`src/rtl/gb_apu_wave_ram.sv`:
```
// Wave pattern RAM for the custom wave channel: 16 bytes / 32 nibble samples, CPU and channel ports.
// Define GB_APU_WAVE_DMG_QUIRK_EN for the DMG access window; undefined gives CGB behaviour.
module gb_apu_wave_ram #(
  parameter logic [7:0] RESET_FILL = 8'h00
) (
  input  logic       clk,
  input  logic       reset,
  input  logic [3:0] cpu_addr,
  input  logic [7:0] cpu_wdata,
  input  logic       cpu_wr,
  input  logic       cpu_rd,
  output logic [7:0] cpu_rdata,
  output logic       cpu_rvalid,
  input  logic       ch_active,
  input  logic       ch_fetch,
  input  logic [3:0] wave_addr,
  output logic [7:0] wave_data
);

  logic [7:0] mem [0:15];
  logic [3:0] eff_addr;
  logic       ok;

  // While playing, the CPU can only reach the byte the channel is on.
  assign eff_addr  = ch_active ? wave_addr : cpu_addr;
  assign wave_data = mem[wave_addr];

`ifdef GB_APU_WAVE_DMG_QUIRK_EN
  logic [1:0] win;
  logic       ch_active_q;

  assign ok = !ch_active || (win != 2'd0);

  // Access window opens for the two cycles after each channel fetch.
  always_ff @(posedge clk) begin
    if (reset) begin
      win         <= 2'd0;
      ch_active_q <= 1'b0;
    end else begin
      ch_active_q <= ch_active;
      if (ch_active_q && !ch_active)
        win <= 2'd0;
      else if (ch_fetch)
        win <= 2'd2;
      else if (win != 2'd0)
        win <= win - 2'd1;
    end
  end
`else
  logic unused_fetch;

  assign unused_fetch = ch_fetch;
  assign ok           = 1'b1;
`endif

  always_ff @(posedge clk) begin
    if (reset) begin
      for (int i = 0; i < 16; i++)
        mem[i] <= RESET_FILL;
      cpu_rdata  <= 8'h00;
      cpu_rvalid <= 1'b0;
    end else begin
      if (cpu_wr && ok)
        mem[eff_addr] <= cpu_wdata;
      cpu_rvalid <= cpu_rd;
      // Read samples the pre-write byte when a write shares the edge.
      if (cpu_rd)
        cpu_rdata <= ok ? mem[eff_addr] : 8'hFF;
    end
  end

endmodule
```
`config.mk`:
```
export PLATFORM = asap7
export DESIGN_NAME = gb_apu_wave_ram
export DESIGN_NICKNAME = d
export VERILOG_FILES = /design/src/rtl/gb_apu_wave_ram.sv
export SDC_FILE = /design/constraint.sdc
export NUM_CORES = 1
export LEC_CHECK = 0
export BUFFER_PORTS_ARGS = -buffer_cell BUFx2_ASAP7_75t_R
export CAP_MARGIN = 20
export CORE_ASPECT_RATIO = 0.5
export CORE_MARGIN = 1.2
export CORE_UTILIZATION = 30
export CORNER = TC
export DETAILED_ROUTE_END_ITERATION = 16
export GPL_TIMING_DRIVEN = 0
export MAX_ROUTING_LAYER = M5
export PLACE_DENSITY = 0.57
export SLEW_MARGIN = 15
export SYNTH_ARGS = -nofsm -noshare
export SYNTH_HDL_FRONTEND = slang
export SYNTH_SLANG_ARGS = --single-unit
```
`constraint.sdc`:
```
# times in ps, capacitances in fF
create_clock -name clk -period 285 [get_ports clk]
set_input_delay 28.5 -clock clk [delete_from_list [all_inputs] [get_ports clk]]
set_output_delay 28.5 -clock clk [all_outputs]
set_load 1 [all_outputs]
```
==> reports/summary.txt, run 1 <==
Status: finished with violations
Failing checks: setup timing
Core Box Area: 387 sq um
Worst skew pair latency: 82 ps
Total global-route track usage: 0.118
Post-synth top cells: INVx1, DFFHQNx1, AO21x1
TritonCTS buffer count: 17
N_diodes: 0
Top post-synthesis cells by area: DFFHQNx1, AO21x1, OR3x1
Tcrit/Tclk final: 1.12
VDD IR max: 5.27 mV
FFs w/ async S/R, synth: 0
Post-synth top area share: 0.336
Share of cells above drive strength 1: 0.330
Starting density of the core: 0.307
Die area: 503 sq um
Final hold violation count: 0
Final Util: 0.358
Row count: 51
Post-Syn Instances: 1059
CTS tree: built
IO Pins: 39
Largest net degree at the start of global routing: 17
H-tree lvl count: 4
Peak Freq: 3.12 GHz
Vias in the first global route: 8828
Grt ovf: 0
Clk sinks: 137
MaxCap Viol Count: 0
Final net count: 1183
Setup TNS: -252 ps
Finish-stage setup viols: 8
Die Span X: 30.6 microns
Power share of the clock group: 0.540
Worst-margin pin slew: 76.2 ps
Clk_skew: 7.44 ps
Register area share after synthesis: 0.336
Minimum clock period: 320 ps
Final Non-Filler Cells: 1302
Ys flop type: DFFHQNx1
Final ANT Viol Nets: 0
DP Worst Slack: -39.8 ps
Worst Path Required: 257 ps
Hold WS: 3.44 ps
Post-DP Area: 125 sq um
Final HPWL DP: 2.72 mm
Synthesis-stage register bit count: 137
HP Class: input port to flop
GP Congestion: 0.689
Syn. warnings: 1
WL final: 3.82 mm
Fill cell count: 1845
Synthesized net count: 1081
Final worst setup slack: -35.1 ps
Total number of vias: 10300
Avg WL per Cell: 2.93 microns
Comb pwr share: 0.118
Leakage: 141 nW
Synthesis-to-layout area growth: 16.4%
Clk pin slew, worst setup/hold paths: 15 ps
Sequential share of power: 0.341
RSZ-0062 raised after global routing: true
Via/cell ratio: 7.91
Sw frac: 0.237
Worst Path Arrival: 292 ps
Worst Path Max Fanout: 3
Critical path class: flop to output port
Cell taking the most area after synthesis: DFFHQNx1
First-pass GRT wire length: 5.42 mm
Die height: 16.5 microns
Post-Layout Inst Area: 138 sq um
CTS max path bufs: 2
CP Capture Type: output port
Root Buffer Master: BUFx8
Detailed Routing Iterations Pass 1: 4
Headroom to the max-slew limit: 0.762
# DRC: 0
Crit path launch type: flop
Power Density: 12700 nW/um^2
Count leader, synth: INVx1
# port buffers: 34
Placed Cells: 1221
Fin. max-slew vios: 0
Synthesized cell area: 119 sq um
Net switching power: 414 uW
Total Power: 1.75 mW
Internal power: 1.34 mW
Syn_area_per_cell: 0.112 sq um
Initial drt markers: 290
Library cells used by synthesis: 29
==> timing repair <==
action	in CTS	in global routing
pin swaps	3	47
hold buffers	21	1
gates resized for setup	4	8
endpoints found under the hold margin	53	2
setup buffers	17	10
setup endpoints to repair	8	8
==> path summary, 6_finish.rpt <==
kind                            slack [ps]          from  cells past startpoint      endpoint
worst max register to register          55     mem[6][3]                      6  cpu_rdata[3]
worst max-delay path                   -35     mem[9][7]                      6  wave_data[7]
worst min register to register          78     mem[7][2]                      3     mem[7][2]
worst min-delay path                     3  cpu_wdata[3]                      3    mem[11][3]
==> placed cells by master (no fill, tap or decap), types with 17 or more instances in the layout <==
master    count
AND2x2       21
AND3x1       17
AO21x1      123
AO22x1       27
AO32x1       45
BUFx2       111
BUFx3        56
DFFHQNx1    137
INVx1       218
NAND2x1      59
OA211x2      60
OA21x2       80
OR3x1       117
==> flip-flops by register name (all words and copies together), names as in the netlist <==
name        cells
cpu_rvalid      1
mem           128
cpu_rdata       8
==> layer usage <==
layer / vias up / global-route usage / wire length, microns
M5: 0 / 0.0180 / 72
M2: 5626 / 0.211 / 1490
M7: - / - / 0
M1: 3830 / - / -
M3: 768 / 0.181 / 1820
M6: 0 / - / 0
M4: 81 / 0.0287 / 441
==> area by class of cell <==
class	count	area (sq um)	share of cell area
repair buffers	83	6.56	0.0474
plain buffers	94	7.86	0.0568
clock buffers	27	8.57	0.0620
well taps	128	3.73	0.0270
flip-flops and latches	137	39.9	0.289
multi-input cells	607	61.4	0.444
inverters	221	9.72	0.0703
clock inverters	5	0.525	0.00379
==> cell families (layout without fill, tap and decap cells) <==
| kind of cell | after synthesis | count (layout) | share of synthesized area |
|---|---|---|---|
| compound gates | 367 | 367 | 0.333 |
| buf+inv | 315 | 430 | 0.147 |
| simple gates | 240 | 240 | 0.184 |
| flops | 137 | 137 | 0.336 |
==> critical path, cell delays in order, from the launching register on <==
cell and delay [ps]:
DFFHQNx1 64, NAND2x1 12, OA211x2 36, OR3x1 30, AND3x1 21, AO21x1 26, BUFx3 20
==> power by group through the flow <==
stage / Clock [mW] / Combinational, mW / Sequential [mW]
final: 0.947 / 0.207 / 0.597
after CTS: 0.951 / 0.201 / 0.598
after floorplan: 0 / 0.144 / 0.612
after global placement: 0 / 0.192 / 0.614
after global routing: 0.971 / 0.214 / 0.597
after detailed placement: 0 / 0.193 / 0.614
No activity file was read; power rests on OpenSTA's default activity.
==> run 2: changes to the inputs <==
- PLACE_DENSITY: 0.57 -> 0.59
==> run 2 against run 1 <==
The flow still finishes with violations (setup timing). Sequential cell count unchanged. First-iteration DRC count grew 26%. Hold slack worse by 0.61 ps. Cell area decreased by 0.81%. Count of clock-buffer cells in the layout fell by 4. Sequential power hardly changed. Clock power is 15% lower. Combinational power hardly changed. Register-to-register slack about the same. Cell count rose by 0.23%. Worst setup slack better by 1.4 ps.
==> reports/summary.txt, run 2 (synthesis gave the netlist of run 1 again) <==
Status: finished with violations
Failing checks: setup timing
Largest register FFs: 128 (unchanged)
Worst-margin pin slew: 75.8 ps (-0.426 ps)
Avg WL per Cell: 2.93 microns (about the same)
Worst Path Arrival: 290 ps (about the same)
Final ANT Viol Nets: 0 (unchanged)
Sw frac: 0.258 (+0.0217)
Commonest cells after routing, fill and taps aside: INVx1, DFFHQNx1, AO21x1, OR3x1, BUFx2
Clk pin slew, worst setup/hold paths: 13 ps (-2 ps)
Largest regs: mem: 128 flops, cpu_rdata: 8 flops, cpu_rvalid: 1 flops
Most common cell after layout, fill and taps aside: INVx1
Power share of the clock group: 0.501 (-0.039)
CTS tree: built
Finish-stage setup viols: 8 (unchanged)
Worst skew pair latency: 82 ps (about the same)
Total global-route track usage: 0.119 (+0.00155)
Starting density of the core: 0.307 (unchanged)
Initial drt markers: 365 (+26%)
Worst Path Required: 257 ps (about the same)
Final net count: 1186 (+0.25%)
Hold WS: 2.83 ps (-0.607 ps)
WL M4: 461 microns (+4.5%)
WL final: 3.83 mm (+0.26%)
Area of the multi-input gates: 61.4 sq um (unchanged)
Final worst setup slack: -33.7 ps (+1.35 ps)
IO Pins: 39 (unchanged)
Row count: 51 (unchanged)
Largest net degree at the start of global routing: 17 (unchanged)
# DRC: 0 (unchanged)
Leakage: 140 nW (-0.82%)
Vias in the first global route: 9008 (+2.0%)
Headroom to the max-slew limit: 0.763 (+0.00133)
Root Buffer Master: BUFx8
Final HPWL DP: 2.70 mm (-0.46%)
Final Util: 0.355 (-0.00290)
Die height: 16.5 microns (unchanged)
HP Class: input port to flop
Power Density: 11700 nW/um^2 (-7.2%)
Setup TNS: -244 ps (+7.33 ps)
Largest Register: mem
Total number of vias: 10600 (+2.5%)
Core Box Area: 387 sq um (unchanged)
CP Capture Type: output port
First-pass GRT wire length: 5.48 mm (+0.98%)
Clk sinks: 137 (unchanged)
N_diodes: 0 (unchanged)
Synthesis-to-layout area growth: 15.4%
Final Non-Filler Cells: 1305 (+0.23%)
Minimum clock period: 319 ps (-1.35 ps)
Crit path launch type: input port
# port buffers: 34 (unchanged)
CTS max path bufs: 2 (unchanged)
H-tree lvl count: 4 (unchanged)
RSZ-0062 raised after global routing: true
Register area: 39.9 sq um (unchanged)
Detailed Routing Iterations Pass 1: 6 (+2)
GP Congestion: 0.709 (+3.0%)
Sequential share of power: 0.370 (+0.029)
Share of cells above drive strength 1: 0.331 (+0.00171)
Fin. max-slew vios: 0 (unchanged)
Critical path class: input port to output port
Internal power: 1.20 mW (-11%)
Via/cell ratio: 8.09 (+2.3%)
Grt ovf: 0 (unchanged)
Die area: 503 sq um (unchanged)
Total Power: 1.61 mW (-8.0%)
Tcrit/Tclk final: 1.12 (-0.00474)
Peak Freq: 3.14 GHz (+0.42%)
Placed Cells: 1221 (unchanged)
MaxCap Viol Count: 0 (unchanged)
Worst Path Max Fanout: 10 (+7)
Die Span X: 30.6 microns (unchanged)
Fill cell count: 1900 (+3.0%)
VDD IR max: 5.04 mV (-4.3%)
WL M3: 1.83 mm (+0.61%)
WL M2: 1.45 mm (-2.8%)
Comb pwr share: 0.129 (+0.011)
TritonCTS buffer count: 17 (unchanged)
Final hold violation count: 0 (unchanged)
Clk_skew: 6.38 ps (-1.07 ps)
Net switching power: 416 uW (+0.49%)
[run 2: cell count changes in the layout (fill, tap and decap cells not counted)]
| cell | before | now |
|---|---|---|
| BUFx10 | 2 | 1 |
| BUFx3 | 56 | 65 |
| INVx5 | 4 | 5 |
| BUFx2 | 111 | 105 |
| BUFx4f | 3 | 4 |
| INVx3 | 1 | 3 |
| BUFx24 | 6 | 2 |
| INVx6 | 1 | 2 |
[run 2: final cells by class]
type	count	share of cell area
Buffer	94	0.0573
Clock buffer	23	0.0491
Clock inverter	9	0.00648
Inverter	221	0.0709
Multi-Input combinational cell	607	0.448
Sequential cell	137	0.291
Tap cell	128	0.0272
Timing Repair Buffer	86	0.0504
[run 2: stage by stage]
stage / worst slack, ps / instance area (sq um)
final: -33.7 / 137
after detailed placement: -38.5 / 125
after floorplan: 30.5 / 119
after global routing: -44.2 / 137
after global placement: -37.9 / 125
after CTS: -33.7 / 137
[run 2: power groups by stage]
stage	sequential [mW]	clock, mW	combinational (mW)
global placement	0.614	0	0.191
global route	0.597	0.832	0.213
CTS	0.597	0.812	0.203
detailed placement	0.614	0	0.193
floorplan	0.612	0	0.144
finish	0.597	0.807	0.208
[run 2: final timing paths]
kind	cells past startpoint	to	slack, ps	from
max reg2reg	6	cpu_rdata[5]	56	mem[9][5]
min reg2reg	3	mem[7][4]	78	mem[7][4]
max	9	wave_data[7]	-34	wave_addr[0]
min	3	mem[5][0]	3	cpu_wdata[0]
[run 2: timing repair]
action,4_1_cts,5_1_grt
setup buffers,34,2
pin swaps,33,16
endpoints found under the setup margin,8,8
resized for setup,12,0
hold buffers,16,0
endpoints found under the hold margin,57,0
[run 2: critical path, cell delays in order]
cell and delay (ps):
BUFx2 24, BUFx2 39, BUFx3 42, NAND2x1 13, OA211x2 37, OR3x1 30, AND3x1 20, AO21x1 28
BUFx3 21
[run 2: per-layer routing]
layer,GRT usage,vias up,part of all wire
M1,-,3836,-
M2,0.207,5787,0.38
M3,0.185,832,0.48
M4,0.0305,108,0.12
M5,0.0213,0,0.024
M6,-,0,0
M7,-,-,0
==> run 3: changes to the inputs <==
- CTS_BUF_LIST: unset -> BUFx4_ASAP7_75t_R BUFx8_ASAP7_75t_R
==> run 3 against run 2 <==
The flow still finishes with violations (setup timing). Non-clock buffer count fell by 9. Largest cell class unchanged. Sequential share of layout area grew 0.78 points. Combinational power hardly changed. Worst setup slack improved by 13 ps. Critical path depth is the same. Utilization is 0.92 points lower. Critical path type unchanged.
==> reports/summary.txt, run 3 (synthesis gave the netlist of run 1 again) <==
HP Class: input port to flop
Clk_skew: 5.33 ps (-1.04 ps)
IO Pins: 39 (unchanged)
Vias in the first global route: 8965 (-0.48%)
Detailed Routing Iterations Pass 1: 4 (-2)
Power share of the clock group: 0.388 (-0.113)
Net switching power: 374 uW (-10%)
TritonCTS buffer count: 17 (unchanged)
Internal power: 931 uW (-22%)
DP Worst Slack: -38.5 ps (unchanged)
Core Box Area: 387 sq um (unchanged)
Post-DP Area: 125 sq um (unchanged)
Status: finished with violations
Sw frac: 0.286 (+0.0280)
Synthesis-to-layout area growth: 12.4%
Largest register FFs: 128 (unchanged)
Die Span X: 30.6 microns (unchanged)
Worst Path Arrival: 277 ps (-13 ps)
Largest regs: mem: 128 flops, cpu_rdata: 8 flops, cpu_rvalid: 1 flops
First-pass GRT wire length: 5.43 mm (-0.75%)
Cell chain of the critical path: BUFx2 > BUFx3 > BUFx4f > NAND2x1 > OA211x2 > OR3x1 > AND3x1 > AO21x1 > BUFx3
Finish-stage setup viols: 8 (unchanged)
CTS max path bufs: 2 (unchanged)
Sequential share of power: 0.454 (+0.084)
Most common cell on crit path: BUFx3
Minimum clock period: 306 ps (-13.0 ps)
WL final: 3.81 mm (-0.42%)
Total Power: 1.31 mW (-19%)
Starting density of the core: 0.307 (unchanged)
Worst-margin pin slew: 76.5 ps (+0.693 ps)
Die area: 503 sq um (unchanged)
Failing checks: setup timing
Leakage: 134 nW (-4.5%)
Critical path's slowest cell: OA211x2
CP Capture Type: output port
Worst Path Required: 257 ps (about the same)
MaxCap Viol Count: 0 (unchanged)
Peak Freq: 3.27 GHz (+4.2%)
Initial drt markers: 365 (unchanged)
Share of cells above drive strength 1: 0.326 (-0.00515)
Final ANT Viol Nets: 0 (unchanged)
Most common cell after layout, fill and taps aside: INVx1
Via/cell ratio: 8.12 (+0.28%)
Worst skew pair latency: 67 ps (-15 ps)
# port buffers: 34 (unchanged)
RSZ-0062 raised after global routing: true
# DRC: 0 (unchanged)
Worst Path Max Fanout: 10 (unchanged)
Worst r2r path cells: 6 (unchanged)
Crit path launch type: input port
Critical path class: input port to output port
Headroom to the max-slew limit: 0.761 (-0.00216)
Post-Layout Inst Area: 134 sq um (-2.6%)
Clk pin slew, worst setup/hold paths: 18 ps (+5 ps)
Largest net degree at the start of global routing: 17 (unchanged)
Hold Path Depth: 3 (unchanged)
GP Congestion: 0.709 (unchanged)
Power Density: 9770 nW/um^2 (-17%)
Die height: 16.5 microns (unchanged)
Comb pwr share: 0.158 (+0.029)
Final hold violation count: 0 (unchanged)
CTS tree: built
H-tree lvl count: 4 (unchanged)
Final worst setup slack: -20.7 ps (+13.0 ps)
Clk sinks: 137 (unchanged)
Slowest stage delay, CP: 36 ps (-6 ps)
Grt ovf: 0 (unchanged)
Commonest cells after routing, fill and taps aside: INVx1, DFFHQNx1, AO21x1, OR3x1, BUFx2
Total global-route track usage: 0.118 (-0.00114)
N_diodes: 0 (unchanged)
Largest Register: mem
VDD IR max: 2.89 mV (-43%)
Final net count: 1177 (-0.76%)
Fin. max-slew vios: 0 (unchanged)
Tcrit/Tclk final: 1.07 (-0.0456)
Root Buffer Master: BUFx8
Final HPWL DP: 2.70 mm (unchanged)
Setup TNS: -143 ps (+101 ps)
Total number of vias: 10500 (-0.41%)
Avg WL per Cell: 2.94 microns (+0.27%)
Row count: 51 (unchanged)
## run 3: metal layers
layer | GRT usage | wire (microns)
M2 | 0.208 | 1430
M3 | 0.184 | 1840
M4 | 0.0311 | 470
M5 | 0.0156 | 77
M6 | - | 0
M7 | - | 0
## run 3: final cells by class
type                            count  area [sq um]
Multi-Input combinational cell    607          61.4
Timing Repair Buffer               77          6.23
Inverter                          221          9.72
Buffer                             94          7.99
Tap cell                          128          3.73
Sequential cell                   137          39.9
Clock buffer                       20          3.50
Fill cell                        1910           253
Clock inverter                     12          1.12
## run 3: power by group through the flow
stage | registers [mW] | clock network, mW | logic [mW]
finish | 0.593 | 0.506 | 0.206
global route | 0.592 | 0.530 | 0.211
floorplan | 0.612 | 0 | 0.144
global placement | 0.614 | 0 | 0.191
CTS | 0.593 | 0.510 | 0.202
detailed placement | 0.614 | 0 | 0.193
## run 3: worst paths after layout
kind	start	end	slack (ps)
max reg2reg	mem[9][5]	cpu_rdata[5]	53
max	wave_addr[0]	wave_data[7]	-21
min reg2reg	mem[7][4]	mem[7][4]	78
min	cpu_wdata[7]	mem[0][7]	12
## run 3: metrics by stage
| step | hold WS [ps] | util | instances |
|---|---|---|---|
| after global routing | 8.73 | 0.346 | 1296 |
| after global placement | 66.3 | 0.323 | 1221 |
| after CTS | 9.48 | 0.345 | 1292 |
| after detailed placement | 67.3 | 0.323 | 1221 |
| after floorplan | 36.7 | - | 1059 |
| final | 12.0 | 0.346 | 1296 |
## run 3: worst max-delay path: cells and delay by family
kind            cells  cell delay, ps
buf+inv             4             115
compound gates      2              64
simple gates        3              62
## run 3: timing repair
| action | in CTS | in global routing |
|---|---|---|
| hold buffers | 9 | 0 |
| setup buffers | 30 | 4 |
| endpoints found under the hold margin | 48 | 0 |
| resized for setup | 17 | 0 |
| pin swaps | 38 | 14 |
| cloned | 0 | 0 |
| setup endpoints to repair | 8 | 8 |
